### config.mk
export PLATFORM = asap7
export DESIGN_NAME = robo_controller
export DESIGN_NICKNAME = d
export VERILOG_FILES = /design/src/rtl/robo_controller.sv
export SDC_FILE = /design/constraint.sdc
export NUM_CORES = 1
export LEC_CHECK = 0
export BUFFER_PORTS_ARGS = -buffer_cell BUFx3_ASAP7_75t_R
export CELL_PAD_IN_SITES_DETAIL_PLACEMENT = 0
export CELL_PAD_IN_SITES_GLOBAL_PLACEMENT = 1
export CORE_AREA = 1 1 5.1 5.3
export CORNER = TC
export DETAILED_ROUTE_END_ITERATION = 7
export DIE_AREA = 0 0 6.1 6.3
export PLACE_DENSITY_LB_ADDON = 0.15
export REMOVE_ABC_BUFFERS = 1
export SLEW_MARGIN = 20
export SYNTH_ARGS = -nofsm -noshare
export SYNTH_HDL_FRONTEND = slang
export SYNTH_SLANG_ARGS = --single-unit
### constraint.sdc
# times in ps, capacitances in fF
create_clock -name clock -period 568 [get_ports clock]
set_input_delay 113.6 -clock clock [delete_from_list [all_inputs] [get_ports clock]]
set_output_delay 113.6 -clock clock [all_outputs]
set_load 2 [all_outputs]
### src/rtl/robo_controller.sv
// Left-hand wall-following control FSM for a debris-collecting maze robot.
// Optional debris removal is enabled by defining ROBO_REMOVE_EN.
module robo_controller (
    input  logic clock,
    input  logic reset,
    input  logic head,
    input  logic left,
    input  logic under,
    input  logic barrier,
    output logic forward,
    output logic turn,
    output logic remove
);

    localparam logic [2:0] S_IDLE   = 3'd0;
    localparam logic [2:0] S_SEARCH = 3'd1;
    localparam logic [2:0] S_FOLLOW = 3'd2;
    localparam logic [2:0] S_STEP   = 3'd3;
    localparam logic [2:0] S_ROTATE = 3'd4;

    logic [2:0] state_q, state_d;
    logic [1:0] cnt_q, cnt_d;
    logic       fwd_q, fwd_d;
    logic       turn_q, turn_d;
    logic       rem_q, rem_d;
    logic       head_eff;
    logic       bar_eff;

`ifdef ROBO_REMOVE_EN
    assign head_eff = head;
    assign bar_eff  = barrier;
`else
    // Debris is treated as an ordinary wall when removal is not built in.
    assign head_eff = head | barrier;
    assign bar_eff  = 1'b0;
`endif

    always_comb begin
        state_d = state_q;
        cnt_d   = cnt_q;
        fwd_d   = 1'b0;
        turn_d  = 1'b0;
        rem_d   = 1'b0;
        if (under) begin
            state_d = S_IDLE;
            cnt_d   = '0;
        end else begin
            case (state_q)
                S_ROTATE: begin
                    if (cnt_q != 2'd0) begin
                        turn_d = 1'b1;
                        cnt_d  = cnt_q - 2'd1;
                        if (cnt_q == 2'd1) state_d = S_FOLLOW;
                    end else begin
                        state_d = S_FOLLOW;
                    end
                end
                S_FOLLOW: begin
                    if (!left) begin
                        turn_d  = 1'b1;
                        state_d = S_STEP;
                    end else if (bar_eff) begin
                        rem_d = 1'b1;
                    end else if (!head_eff) begin
                        fwd_d = 1'b1;
                    end else begin
                        turn_d  = 1'b1;
                        cnt_d   = 2'd2;
                        state_d = S_ROTATE;
                    end
                end
                S_STEP: begin
                    if (bar_eff) begin
                        rem_d = 1'b1;
                    end else if (!head_eff) begin
                        fwd_d   = 1'b1;
                        state_d = S_FOLLOW;
                    end else begin
                        turn_d  = 1'b1;
                        cnt_d   = 2'd2;
                        state_d = S_ROTATE;
                    end
                end
                // IDLE with under low is evaluated exactly like SEARCH.
                default: begin
                    state_d = S_SEARCH;
                    if (bar_eff) begin
                        rem_d = 1'b1;
                    end else if (!head_eff) begin
                        fwd_d = 1'b1;
                        if (left) state_d = S_FOLLOW;
                    end else begin
                        turn_d  = 1'b1;
                        cnt_d   = 2'd2;
                        state_d = S_ROTATE;
                    end
                end
            endcase
        end
    end

    always_ff @(posedge clock) begin
        if (reset) begin
            state_q <= S_IDLE;
            cnt_q   <= '0;
            fwd_q   <= 1'b0;
            turn_q  <= 1'b0;
            rem_q   <= 1'b0;
        end else begin
            state_q <= state_d;
            cnt_q   <= cnt_d;
            fwd_q   <= fwd_d;
            turn_q  <= turn_d;
            rem_q   <= rem_d;
        end
    end

    assign forward = fwd_q;
    assign turn    = turn_q;
    assign remove  = rem_q;

endmodule

==> results of run 1 <==
==> cell families after synthesis <==
family / after synthesis / share of synthesized area (%)
buf+inv: 9 / 9.30
flops: 7 / 32.6
other cells: 1 / 0.698
simple gates: 19 / 28.1
xor+xnor: 1 / 2.56
compound gates: 15 / 26.7
==> worst register-to-register path, delay by kind of cell, from the launching register on <==
kind,cells,stage delay [ps]
AOI/OAI and AO/OA,2,43
buffers and inverters,1,23
and+or+nand+nor,1,54
DFF,1,76
==> flip-flops by register name (all words and copies together), names as in the netlist <==
name     count
cnt_q        2
state_q      3
forward      1
turn         1
==> report_power, final <==
group | internal [mW] | switching, mW | total (mW)
clock network | 0.00708 | 0.00556 | 0.0126
registers | 0.0156 | 0.00107 | 0.0166
logic | 0.00385 | 0.00335 | 0.00720
total | 0.0265 | 0.00998 | 0.0365
==> cell type report <==
cell class / instances / area share (%)
Clock buffer: 4 / 3.72
Inverter: 7 / 4.66
Multi-Input combinational cell: 35 / 46.0
Sequential cell: 7 / 26.1
Tap cell: 30 / 11.2
Tie cell: 1 / 0.559
Timing Repair Buffer: 7 / 7.82
==> per-layer routing <==
layer | GRT usage, % | up-vias | part of all wire (%)
M4 | 3.56 | 5 | 12
M2 | 6.74 | 269 | 39
M1 | - | 204 | -
M6 | 0 | 0 | 0
M5 | 0.871 | 0 | 0.88
M3 | 6.92 | 36 | 46
M7 | 0 | - | 0
==> worst paths after layout <==
| kind | cells past startpoint | slack [ps] | end | from |
|---|---|---|---|---|
| setup / recovery | 2 | 339 | forward | forward |
| hold / removal | 2 | 82 | cnt_q[1] | cnt_q[1] |
| setup reg to reg | 4 | 361 | cnt_q[0] | state_q[2] |
| hold reg to reg | 2 | 82 | cnt_q[1] | cnt_q[1] |
==> cell usage in the layout, fill, tap and decap left out <==
cell type  n
AND3x1     3
AND4x1     2
AND5x1     2
AO21x1     3
AO221x1    1
AO22x1     1
AO32x1     1
AOI21x1    2
BUFx2      4
BUFx3      7
DFFHQNx1   7
INVx1      5
INVx2      1
INVx4      1
NAND2x1    2
NOR2x1     3
OA211x2    2
OA21x2     4
OAI22x1    1
OR2x2      2
OR3x1      4
OR4x1      1
TIELOx1    1
XNOR2x2    1
==> stage by stage <==
step | total power [mW] | hold slack (ps) | worst slack, ps | instance area, um^2
floorplan | 0.0222 | 77.1 | 344 | 6.05
detailed placement | 0.0242 | 80.7 | 319 | 7.54
CTS | 0.0366 | 81.8 | 338 | 7.83
finish | 0.0365 | 82.4 | 339 | 7.83
global placement | 0.0243 | 81.8 | 320 | 7.54
global route | 0.0375 | 84.5 | 335 | 7.83
==> summary.md, run 1 <==
| Metric | Value |
|---|---|
| Dpl cells | `87` |
| # resized after CTS | `0` |
| FFs w/ async S/R, synth | `0%` |
| Htree depth | `1` |
| Mapped Area | `6.27 um^2` |
| Main area contributors after synthesis | `DFFHQNx1, OA21x2, OR3x1` |
| Worst rel slew slack | `74.2%` |
| GRT Total Usage | `3.65%` |
| Clk buf depth | `2` |
| # clock sinks | `7` |
| Post-Synthesis Cells | `52` |
| Multi-input gate area | `3.60 um^2` |
| Fin crit share | `40.4%` |
| Die width | `6.10 um` |
| Number of global-route vias before repair | `441` |
| M2 WL | `44 um` |
| Root buffer cell | `BUFx2` |
| Crit path max-delay family | `flip-flops` |
| Startpoint types | `flop` |
| Initial Utilization | `38.2%` |
| Drt pass-1 iters | `2` |
| Site Rows | `15` |
| Critical path type | `flop to output pin` |
| Initial drt markers | `1` |
| Via density | `5.65` |
| Ant diodes | `0` |
| Routability cong. | `0.483` |
| Min Tclk post-route | `229 ps` |
| Fillers | `92` |
| Post-DRT Antenna Nets | `0` |
| Cell Pwr Density | `4660 mW/mm^2` |
| Crit end category | `output pin` |
| Yosys top cell area share | `32.6%` |
| Seq. cell area | `2.04 um^2` |
| Yosys warns | `1` |
| Final core area utilization | `47.7%` |
| CTS Buf Count | `3` |
| Worst Skew | `1.94 ps` |
| DIE AREA | `38.4 um^2` |
| Finished Layout Cells | `91` |
| Count leader, synth | `DFFHQNx1` |
| Via count of the routed design | `514` |
| RSZ-0062 raised after global routing | `false` |
| Largest area contributor in the netlist | `DFFHQNx1` |
| Synth top cells by count | `DFFHQNx1, INVx1, OA21x2, OR3x1` |
| Core area | `16.4 um^2` |
| Post-DP HPWL | `83 um` |
| Syn Area/Cell | `0.121 um^2` |
| Fin nets | `68` |
| I/O Pins | `9` |
| Avg WL per Cell | `1.24 um` |
| Setup violations, final | `0` |
| Crit-path cells | `INVx1 -> BUFx3` |
| Worst IR Drop VDD | `1.13 mV` |
| Final wirelength | `113 um` |
| Slew @ Worst Pin | `82.6 ps` |
| CTS Hold Bufs | `0` |
| Clk pin slew, worst setup/hold paths | `16 ps` |
| Post-CTS setup buffer count | `0` |
| Port-buffer cells | `7` |
| Gr ovfl total | `0` |
| Fraction of layout instances using a drive strength above 1 | `36.1%` |
| Worst skew pair latency | `37 ps` |
| Chip height | `6.30 um` |
| Crit Path Max Fanout | `1` |
| WP data arrival | `116 ps` |
| TritonCTS clock tree | `built` |
| Outcome | `completed` |
| M4 Wirelength | `14 um` |
| M3 routed WL | `52 um` |
| Slowest CP cell | `DFFHQNx1` |
| Critical Path Max Stage Delay | `50 ps` |
| Main synth FF type | `DFFHQNx1` |
| FMAX | `4360 MHz` |
| Cell variety after synth | `24` |
| Area growth syn-to-layout | `24.9%` |
| Slew Limit Fails | `0` |
| Post-synthesis sequential area ratio | `32.6%` |
| Worst EP required | `454 ps` |
| Final Hold Violating Endpoints | `0` |
| MaxCap Viol Count | `0` |
| # DRC | `0` |
| Buffers plus inverters on the worst setup path | `2` |
| Setup TNS | `0 ps` |
| Worst hold path class | `flop to flop` |
| Leak | `6.26 nW` |
| Pin count of the biggest net entering global routing | `8` |
| Synth Register Bits | `7` |
| First-pass GRT wire length | `174 um` |
(Power assumes the default switching activity.)
==> run 2: changes to the inputs <==
--- a/config.mk
+++ b/config.mk
@@ -5,13 +5,13 @@
 export SDC_FILE = /design/constraint.sdc
 export NUM_CORES = 1
 export LEC_CHECK = 0
+export ABC_AREA = 1
 export BUFFER_PORTS_ARGS = -buffer_cell BUFx3_ASAP7_75t_R
 export CELL_PAD_IN_SITES_DETAIL_PLACEMENT = 0
 export CELL_PAD_IN_SITES_GLOBAL_PLACEMENT = 1
-export CORE_AREA = 1 1 5.1 5.3
+export CORE_UTILIZATION = 37
 export CORNER = TC
 export DETAILED_ROUTE_END_ITERATION = 7
-export DIE_AREA = 0 0 6.1 6.3
 export PLACE_DENSITY_LB_ADDON = 0.15
 export REMOVE_ABC_BUFFERS = 1
 export SLEW_MARGIN = 20
==> constraint.sdc (replaced) <==
# times in ps, capacitances in fF
create_clock -name clock -period 185 [get_ports clock]
set_input_delay 37 -clock clock [delete_from_list [all_inputs] [get_ports clock]]
set_output_delay 37 -clock clock [all_outputs]
set_load 2 [all_outputs]
==> summary.md, run 2 <==
| Metric | Value |
|---|---|
| Outcome | `finished, violations left` |
| Violated checks | `negative setup slack` |
| Post-Synthesis Cells | `59 (+13%)` |
| Worst hold path class | `input port to flop` |
| Biggest regs | `state_q: 3 flops, cnt_q: 2 flops` |
| Flip-flop count of the largest register after layout | `3 (unchanged)` |
| Mapped Area | `7.13 um^2 (+14%)` |
| # clock sinks | `7 (unchanged)` |
| Drt pass-1 iters | `3 (+1)` |
| Crit Reg-Reg Endpoint | `cnt_q[0]` |
| Core area | `17.5 um^2 (+6.7%)` |
| Cell Pwr Density | `14700 mW/mm^2 (+220%)` |
| Yosys top cell area share | `28.6% (-3.9 points)` |
| DIE AREA | `40.8 um^2 (+6.2%)` |
| Count leader, synth | `INVx1` |
| # DRC | `0 (unchanged)` |
| Final Hold Violating Endpoints | `0 (unchanged)` |
| Largest area contributor in the netlist | `DFFHQNx1` |
| Final wirelength | `108 um (-4.4%)` |
| FFs w/ async S/R, synth | `0% (unchanged)` |
| Gr ovfl total | `0 (unchanged)` |
| CTS Hold Bufs | `0 (unchanged)` |
| First-pass GRT wire length | `196 um (+13%)` |
| Final core area utilization | `57.5% (+9.8 points)` |
| Most frequent cells in the layout | `BUFx3, INVx1, AOI21x1` |
| Overall power | `0.148 mW (+300%)` |
| Via count of the routed design | `501 (-2.5%)` |
| Slew Limit Fails | `0 (unchanged)` |
| Post-DRT Antenna Nets | `0 (unchanged)` |
| Leak | `9.50 nW (+52%)` |
| FF-to-FF Start | `state_q[0]` |
| Avg WL per Cell | `0.982 um (-21%)` |
| Initial Utilization | `40.8% (+2.5 points)` |
| Post-DP HPWL | `97.8 um (+18%)` |
| Fraction of layout instances using a drive strength above 1 | `52.5% (+16 points)` |
| Min Tclk post-route | `198 ps` |
| Area growth syn-to-layout | `41.1%` |
| Crit Path Max Fanout | `5 (+4)` |
| Fin crit share | `107%` |
| Die width | `6.39 um (+4.7%)` |
| Finished Layout Cells | `110 (+21%)` |
| Root buffer cell | `BUFx2` |
| Slew @ Worst Pin | `46.2 ps (-36.3 ps)` |
| M3 routed WL | `50 um (-3.8%)` |
| MaxCap Viol Count | `0 (unchanged)` |
| Hold path startpoint | `left` |
| CP startpoint | `state_q[0]` |
| Synth Register Bits | `7 (unchanged)` |
| Worst IR Drop VDD | `4.26 mV (+280%)` |
| Most common cell after layout, fill and taps aside | `BUFx3` |
| Cell variety after synth | `21 (-13%)` |
| Worst rel slew slack | `85.6% (+11 points)` |
| Fillers | `117 (+27%)` |
| Reg2reg setup slack | `-13 ps (-374 ps)` |
| Startpoint types | `flop` |
| Crit end category | `flop` |
| Clk pin slew, worst setup/hold paths | `18 ps (+2 ps)` |
| CTS Buf Count | `3 (unchanged)` |
| GRT Total Usage | `3.82% (+0.16 points)` |
| Setup crit end | `cnt_q[0]` |
| RSZ-0062 raised after global routing | `true` |
| Main area contributors after synthesis | `DFFHQNx1, AOI21x1, INVx1` |
| Syn Area/Cell | `0.121 um^2 (+0.24%)` |
| Initial drt markers | `14 (+13)` |
| Pin count of the biggest net entering global routing | `6 (-2)` |
| FMAX | `5050 MHz` |
| Setup ws final | `-13.2 ps (-352 ps)` |
| Main synth FF type | `DFFHQNx1` |
| Synth top cells by count | `INVx1, AOI21x1, DFFHQNx1, NAND2x1, NOR2x1` |
| Yosys warns | `1 (unchanged)` |
| M4 Wirelength | `7 um (-50%)` |
| Fin nets | `87 (+28%)` |
| Clk buf depth | `2 (unchanged)` |
| Via density | `4.55 (-19%)` |
| Port-buffer cells | `7 (unchanged)` |
| Routability cong. | `0.481 (-0.33%)` |
| WP data arrival | `227 ps (+111 ps)` |
| Biggest register | `state_q` |
| Setup violations, final | `4 (+4)` |
| TritonCTS clock tree | `built` |
| Post-synthesis sequential area ratio | `28.6% (-3.9 points)` |
| Worst EP required | `214 ps (-241 ps)` |
| Worst skew pair latency | `38 ps (about the same)` |
| R2R depth | `5 (+1)` |
| Site Rows | `15 (unchanged)` |
| Worst Skew | `2.96 ps (+1.02 ps)` |
| Chip height | `6.39 um (+1.4%)` |
| Critical path type | `flop to flop` |
| Ant diodes | `0 (unchanged)` |
| M2 WL | `46 um (+4.5%)` |
| I/O Pins | `9 (unchanged)` |
| Htree depth | `1 (unchanged)` |
| Dpl cells | `105 (+21%)` |
| Post-Route Hold Slack | `21.5 ps (-60.8 ps)` |
| Number of global-route vias before repair | `496 (+12%)` |
## run 2: changes by cell type in the layout (fill, tap and decap cells not counted), sizes merged, moves of 3 or more
cell   delta
AND2      +5
AND3      -3
AOI21     +5
BUF      +11
INV       +6
NAND2     +4
NOR2      +4
OA21      -3
OAI21     +3
OR3       -3
## run 2: power by group
part / total (mW) / switching, mW / internal (mW)
Combinational: 0.0392 / 0.0196 / 0.0196
Clock: 0.0578 / 0.0187 / 0.0391
Sequential: 0.0508 / 0.00250 / 0.0483
Total: 0.148 / 0.0408 / 0.107
## run 2: logic make-up after synthesis
group           synth area share [%]
simple gates                    36.8
compound gates                  23.5
buf+inv                         10.4
flops                           28.6
other cells                    0.613
## run 2: worst min-delay path by stage
stage	to	slack (ps)	cells past startpoint
after floorplan	state_q[0]	49	2
after detailed placement	cnt_q[1]	66	2
after global routing	state_q[0]	22	3
final	state_q[0]	22	3
after global placement	cnt_q[1]	66	2
after CTS	state_q[0]	22	3
## run 2: final cells by class
type / instances / area, um^2 / share of cell area [%]
multi-input combinational: 37 / 4.30 / 42.8
sequential: 7 / 2.07 / 20.6
timing repair buffer: 18 / 1.63 / 16.2
tap: 30 / 0.875 / 8.70
inverter: 13 / 0.714 / 7.10
clock buffer: 4 / 0.423 / 4.20
tie: 1 / 0.0437 / 0.435
## run 2: critical path, cell delays in order (launching register included)
cell	delay (ps)
DFFHQNx2	79
AND2x2	31
AOI21x1	21
OAI21x1	22
AND2x4	26
NOR2x2	9
## run 2: what timing repair did
action / in CTS / in global routing
pin swaps: 2 / 6
endpoints found under the setup margin: 6 / 7
cloned: 0 / 0
resized for setup: 4 / 1
setup buffers: 0 / 1
## run 2: metal layers
metal / part of all wire, % / up-vias / track usage (%)
M3: 46 / 20 / 6.98
M4: 6.5 / 4 / 1.84
M1: - / 222 / -
M2: 43 / 255 / 7.78
M5: 2.8 / 0 / 2.29
M6: 0 / 0 / 0
M7: 0 / - / 0
## run 2: metrics by stage
stage               setup WS, ps  TNS (ps)  instance area, um^2
floorplan                  -18.2     -45.1                 7.06
global placement           -22.9     -83.2                 9.48
detailed placement         -24.4     -81.8                 9.48
CTS                        -13.5     -37.7                 9.96
global route               -19.7     -63.8                 10.1
finish                     -13.2     -32.6                 10.1
==> run 3: changes to the inputs <==
--- a/config.mk
+++ b/config.mk
@@ -13,7 +13,6 @@
 export CORNER = TC
 export DETAILED_ROUTE_END_ITERATION = 7
 export PLACE_DENSITY_LB_ADDON = 0.15
-export REMOVE_ABC_BUFFERS = 1
 export SLEW_MARGIN = 20
 export SYNTH_ARGS = -nofsm -noshare
 export SYNTH_HDL_FRONTEND = slang
==> summary.md, run 3 (same netlist as run 2, synthesis figures left out) <==
| Metric | Value |
|---|---|
| Outcome | `finished, violations left` |
| Violated checks | `negative setup slack` |
| Via density | `4.97 (+9.2%)` |
| Biggest register | `state_q` |
| Final Hold Violating Endpoints | `0 (unchanged)` |
| Slew @ Worst Pin | `50.8 ps (+4.59 ps)` |
| Root buffer cell | `BUFx2` |
| Crit Path Max Fanout | `5 (unchanged)` |
| Core area | `17.5 um^2 (unchanged)` |
| Most frequent cells in the layout | `BUFx3, INVx1, AOI21x1` |
| CTS Buf Count | `3 (unchanged)` |
| Setup violations, final | `5 (+1)` |
| TritonCTS clock tree | `built` |
| I/O Pins | `9 (unchanged)` |
| R2R depth | `6 (+1)` |
| # clock sinks | `7 (unchanged)` |
| Worst hold path cell count | `3 (unchanged)` |
| First-pass GRT wire length | `214 um (+9.2%)` |
| WP data arrival | `225 ps (-2 ps)` |
| Clk buf depth | `2 (unchanged)` |
| Initial Utilization | `40.8% (unchanged)` |
| Place WS | `-16.1 ps (+8.34 ps)` |
| Fraction of layout instances using a drive strength above 1 | `48.7% (-3.8 points)` |
| Fin nets | `85 (-2.3%)` |
| Flip-flop count of the largest register after layout | `3 (unchanged)` |
| Net Count, Synth | `65` |
| Biggest regs | `state_q: 3 flops, cnt_q: 2 flops` |
| Port-buffer cells | `7 (unchanged)` |
| CTS Hold Bufs | `0 (unchanged)` |
| Crit Reg-Reg Endpoint | `state_q[2]` |
| Worst EP required | `212 ps (about the same)` |
| Post-Route Hold Slack | `22.5 ps (+0.949 ps)` |
| Worst skew pair latency | `38 ps (about the same)` |
| Avg WL per Cell | `1.16 um (+18%)` |
| Htree depth | `1 (unchanged)` |
| Via count of the routed design | `537 (+7.2%)` |
| FF-to-FF Start | `state_q[0]` |
| Cell Pwr Density | `13200 mW/mm^2 (-10%)` |
| MaxCap Viol Count | `0 (unchanged)` |
| Final wirelength | `125 um (+16%)` |
| Die width | `6.39 um (unchanged)` |
| Worst rel slew slack | `84.1% (-1.4 points)` |
| Crit end category | `flop` |
| Worst hold path class | `input port to flop` |
| Setup ws final | `-12.2 ps (+1.00 ps)` |
| Most common cell after layout, fill and taps aside | `BUFx3` |
| FMAX | `5070 MHz (+0.51%)` |
| Hold EP | `state_q[0]` |
| Overall power | `0.129 mW (-13%)` |
| Worst Skew | `1.67 ps (-1.29 ps)` |
| # DRC | `0 (unchanged)` |
| Routability cong. | `0.496 (+3.1%)` |
| Worst IR Drop VDD | `3.28 mV (-23%)` |
| Chip height | `6.39 um (unchanged)` |
| Fin crit share | `107% (-0.54 points)` |
| RSZ-0062 raised after global routing | `true` |
| Leak | `9.01 nW (-5.2%)` |
| Site Rows | `15 (unchanged)` |
| Min Tclk post-route | `197 ps (-1.00 ps)` |
| Ant diodes | `0 (unchanged)` |
| Area growth syn-to-layout | `36.6%` |
| Startpoint types | `flop` |
| Gr ovfl total | `0 (unchanged)` |
| Post-DP HPWL | `101 um (+3.3%)` |
| Slew Limit Fails | `0 (unchanged)` |
| Pin count of the biggest net entering global routing | `6 (unchanged)` |
| GRT Total Usage | `4.40% (+0.59 points)` |
| Initial drt markers | `6 (-8)` |
| Drt pass-1 iters | `2 (-1)` |
| Post-DRT Antenna Nets | `0 (unchanged)` |
| Hold path startpoint | `left` |
| Critical path type | `flop to flop` |
| Number of global-route vias before repair | `530 (+6.9%)` |
| Reg2reg setup slack | `-12 ps (about the same)` |
| Clk pin slew, worst setup/hold paths | `16 ps (-2 ps)` |
| DIE AREA | `40.8 um^2 (unchanged)` |
==> run 3: layout make-up <==
class | instances | area (um^2)
Fill cell | 110 | 7.76
Multi-Input combinational cell | 37 | 4.30
Inverter | 13 | 0.700
Clock buffer | 4 | 0.292
Tap cell | 30 | 0.875
Timing Repair Buffer | 16 | 1.46
Tie cell | 1 | 0.0437
Sequential cell | 7 | 2.07
==> run 3: critical path, stage by stage, from the launching register on <==
cell and delay (ps):
DFFHQNx2 77, INVx1 30, NOR2x2 22, INVx3 13, NAND2x2 11, AND2x4 22
AOI21x1 10
==> run 3: routing by layer <==
layer | wire length, um | global-route usage [%] | share of wire (%) | up-vias
M7 | 0 | 0 | 0 | -
M6 | 0 | 0 | 0 | 0
M5 | 8 | 3.23 | 6.4 | 0
M4 | 10 | 1.94 | 8.0 | 10
M3 | 56 | 7.68 | 45 | 26
M2 | 50 | 9.07 | 40 | 283
M1 | - | - | - | 218
==> run 3: timing repair <==
item,in CTS,in global routing
setup buffers,1,0
gates cloned,0,0
resized for setup,3,0
endpoints found under the setup margin,5,7
pin swaps,4,4
==> run 3: where the power goes <==
| part | switching, mW | internal (mW) | total (mW) |
|---|---|---|---|
| Clock | 0.0178 | 0.0218 | 0.0396 |
| Sequential | 0.00254 | 0.0484 | 0.0509 |
| Combinational | 0.0197 | 0.0184 | 0.0381 |
| Total | 0.0401 | 0.0886 | 0.129 |
==> run 3: through the flow <==
step           utilization, %  TNS, ps  instance area, um^2  std cells
2_1_floorplan               -    -26.3                 7.16         59
3_3_place_gp             53.0    -56.2                 9.27        103
3_5_place_dp             53.0    -56.0                 9.27        103
4_1_cts                  55.7    -38.7                 9.74        108
5_1_grt                  55.7    -76.8                 9.74        108
6_report                 55.7    -35.0                 9.74        108
==> run 3: worst max path at each step <==
stage	start	endpoint	slack, ps	cells after the start
after CTS	state_q[0]	state_q[2]	-13	6
after detailed placement	state_q[0]	state_q[2]	-16	6
after global routing	state_q[0]	state_q[2]	-19	6
after floorplan	state_q[2]	cnt_q[0]	-16	6
after global placement	state_q[2]	cnt_q[0]	-17	6
final	state_q[0]	state_q[2]	-12	6
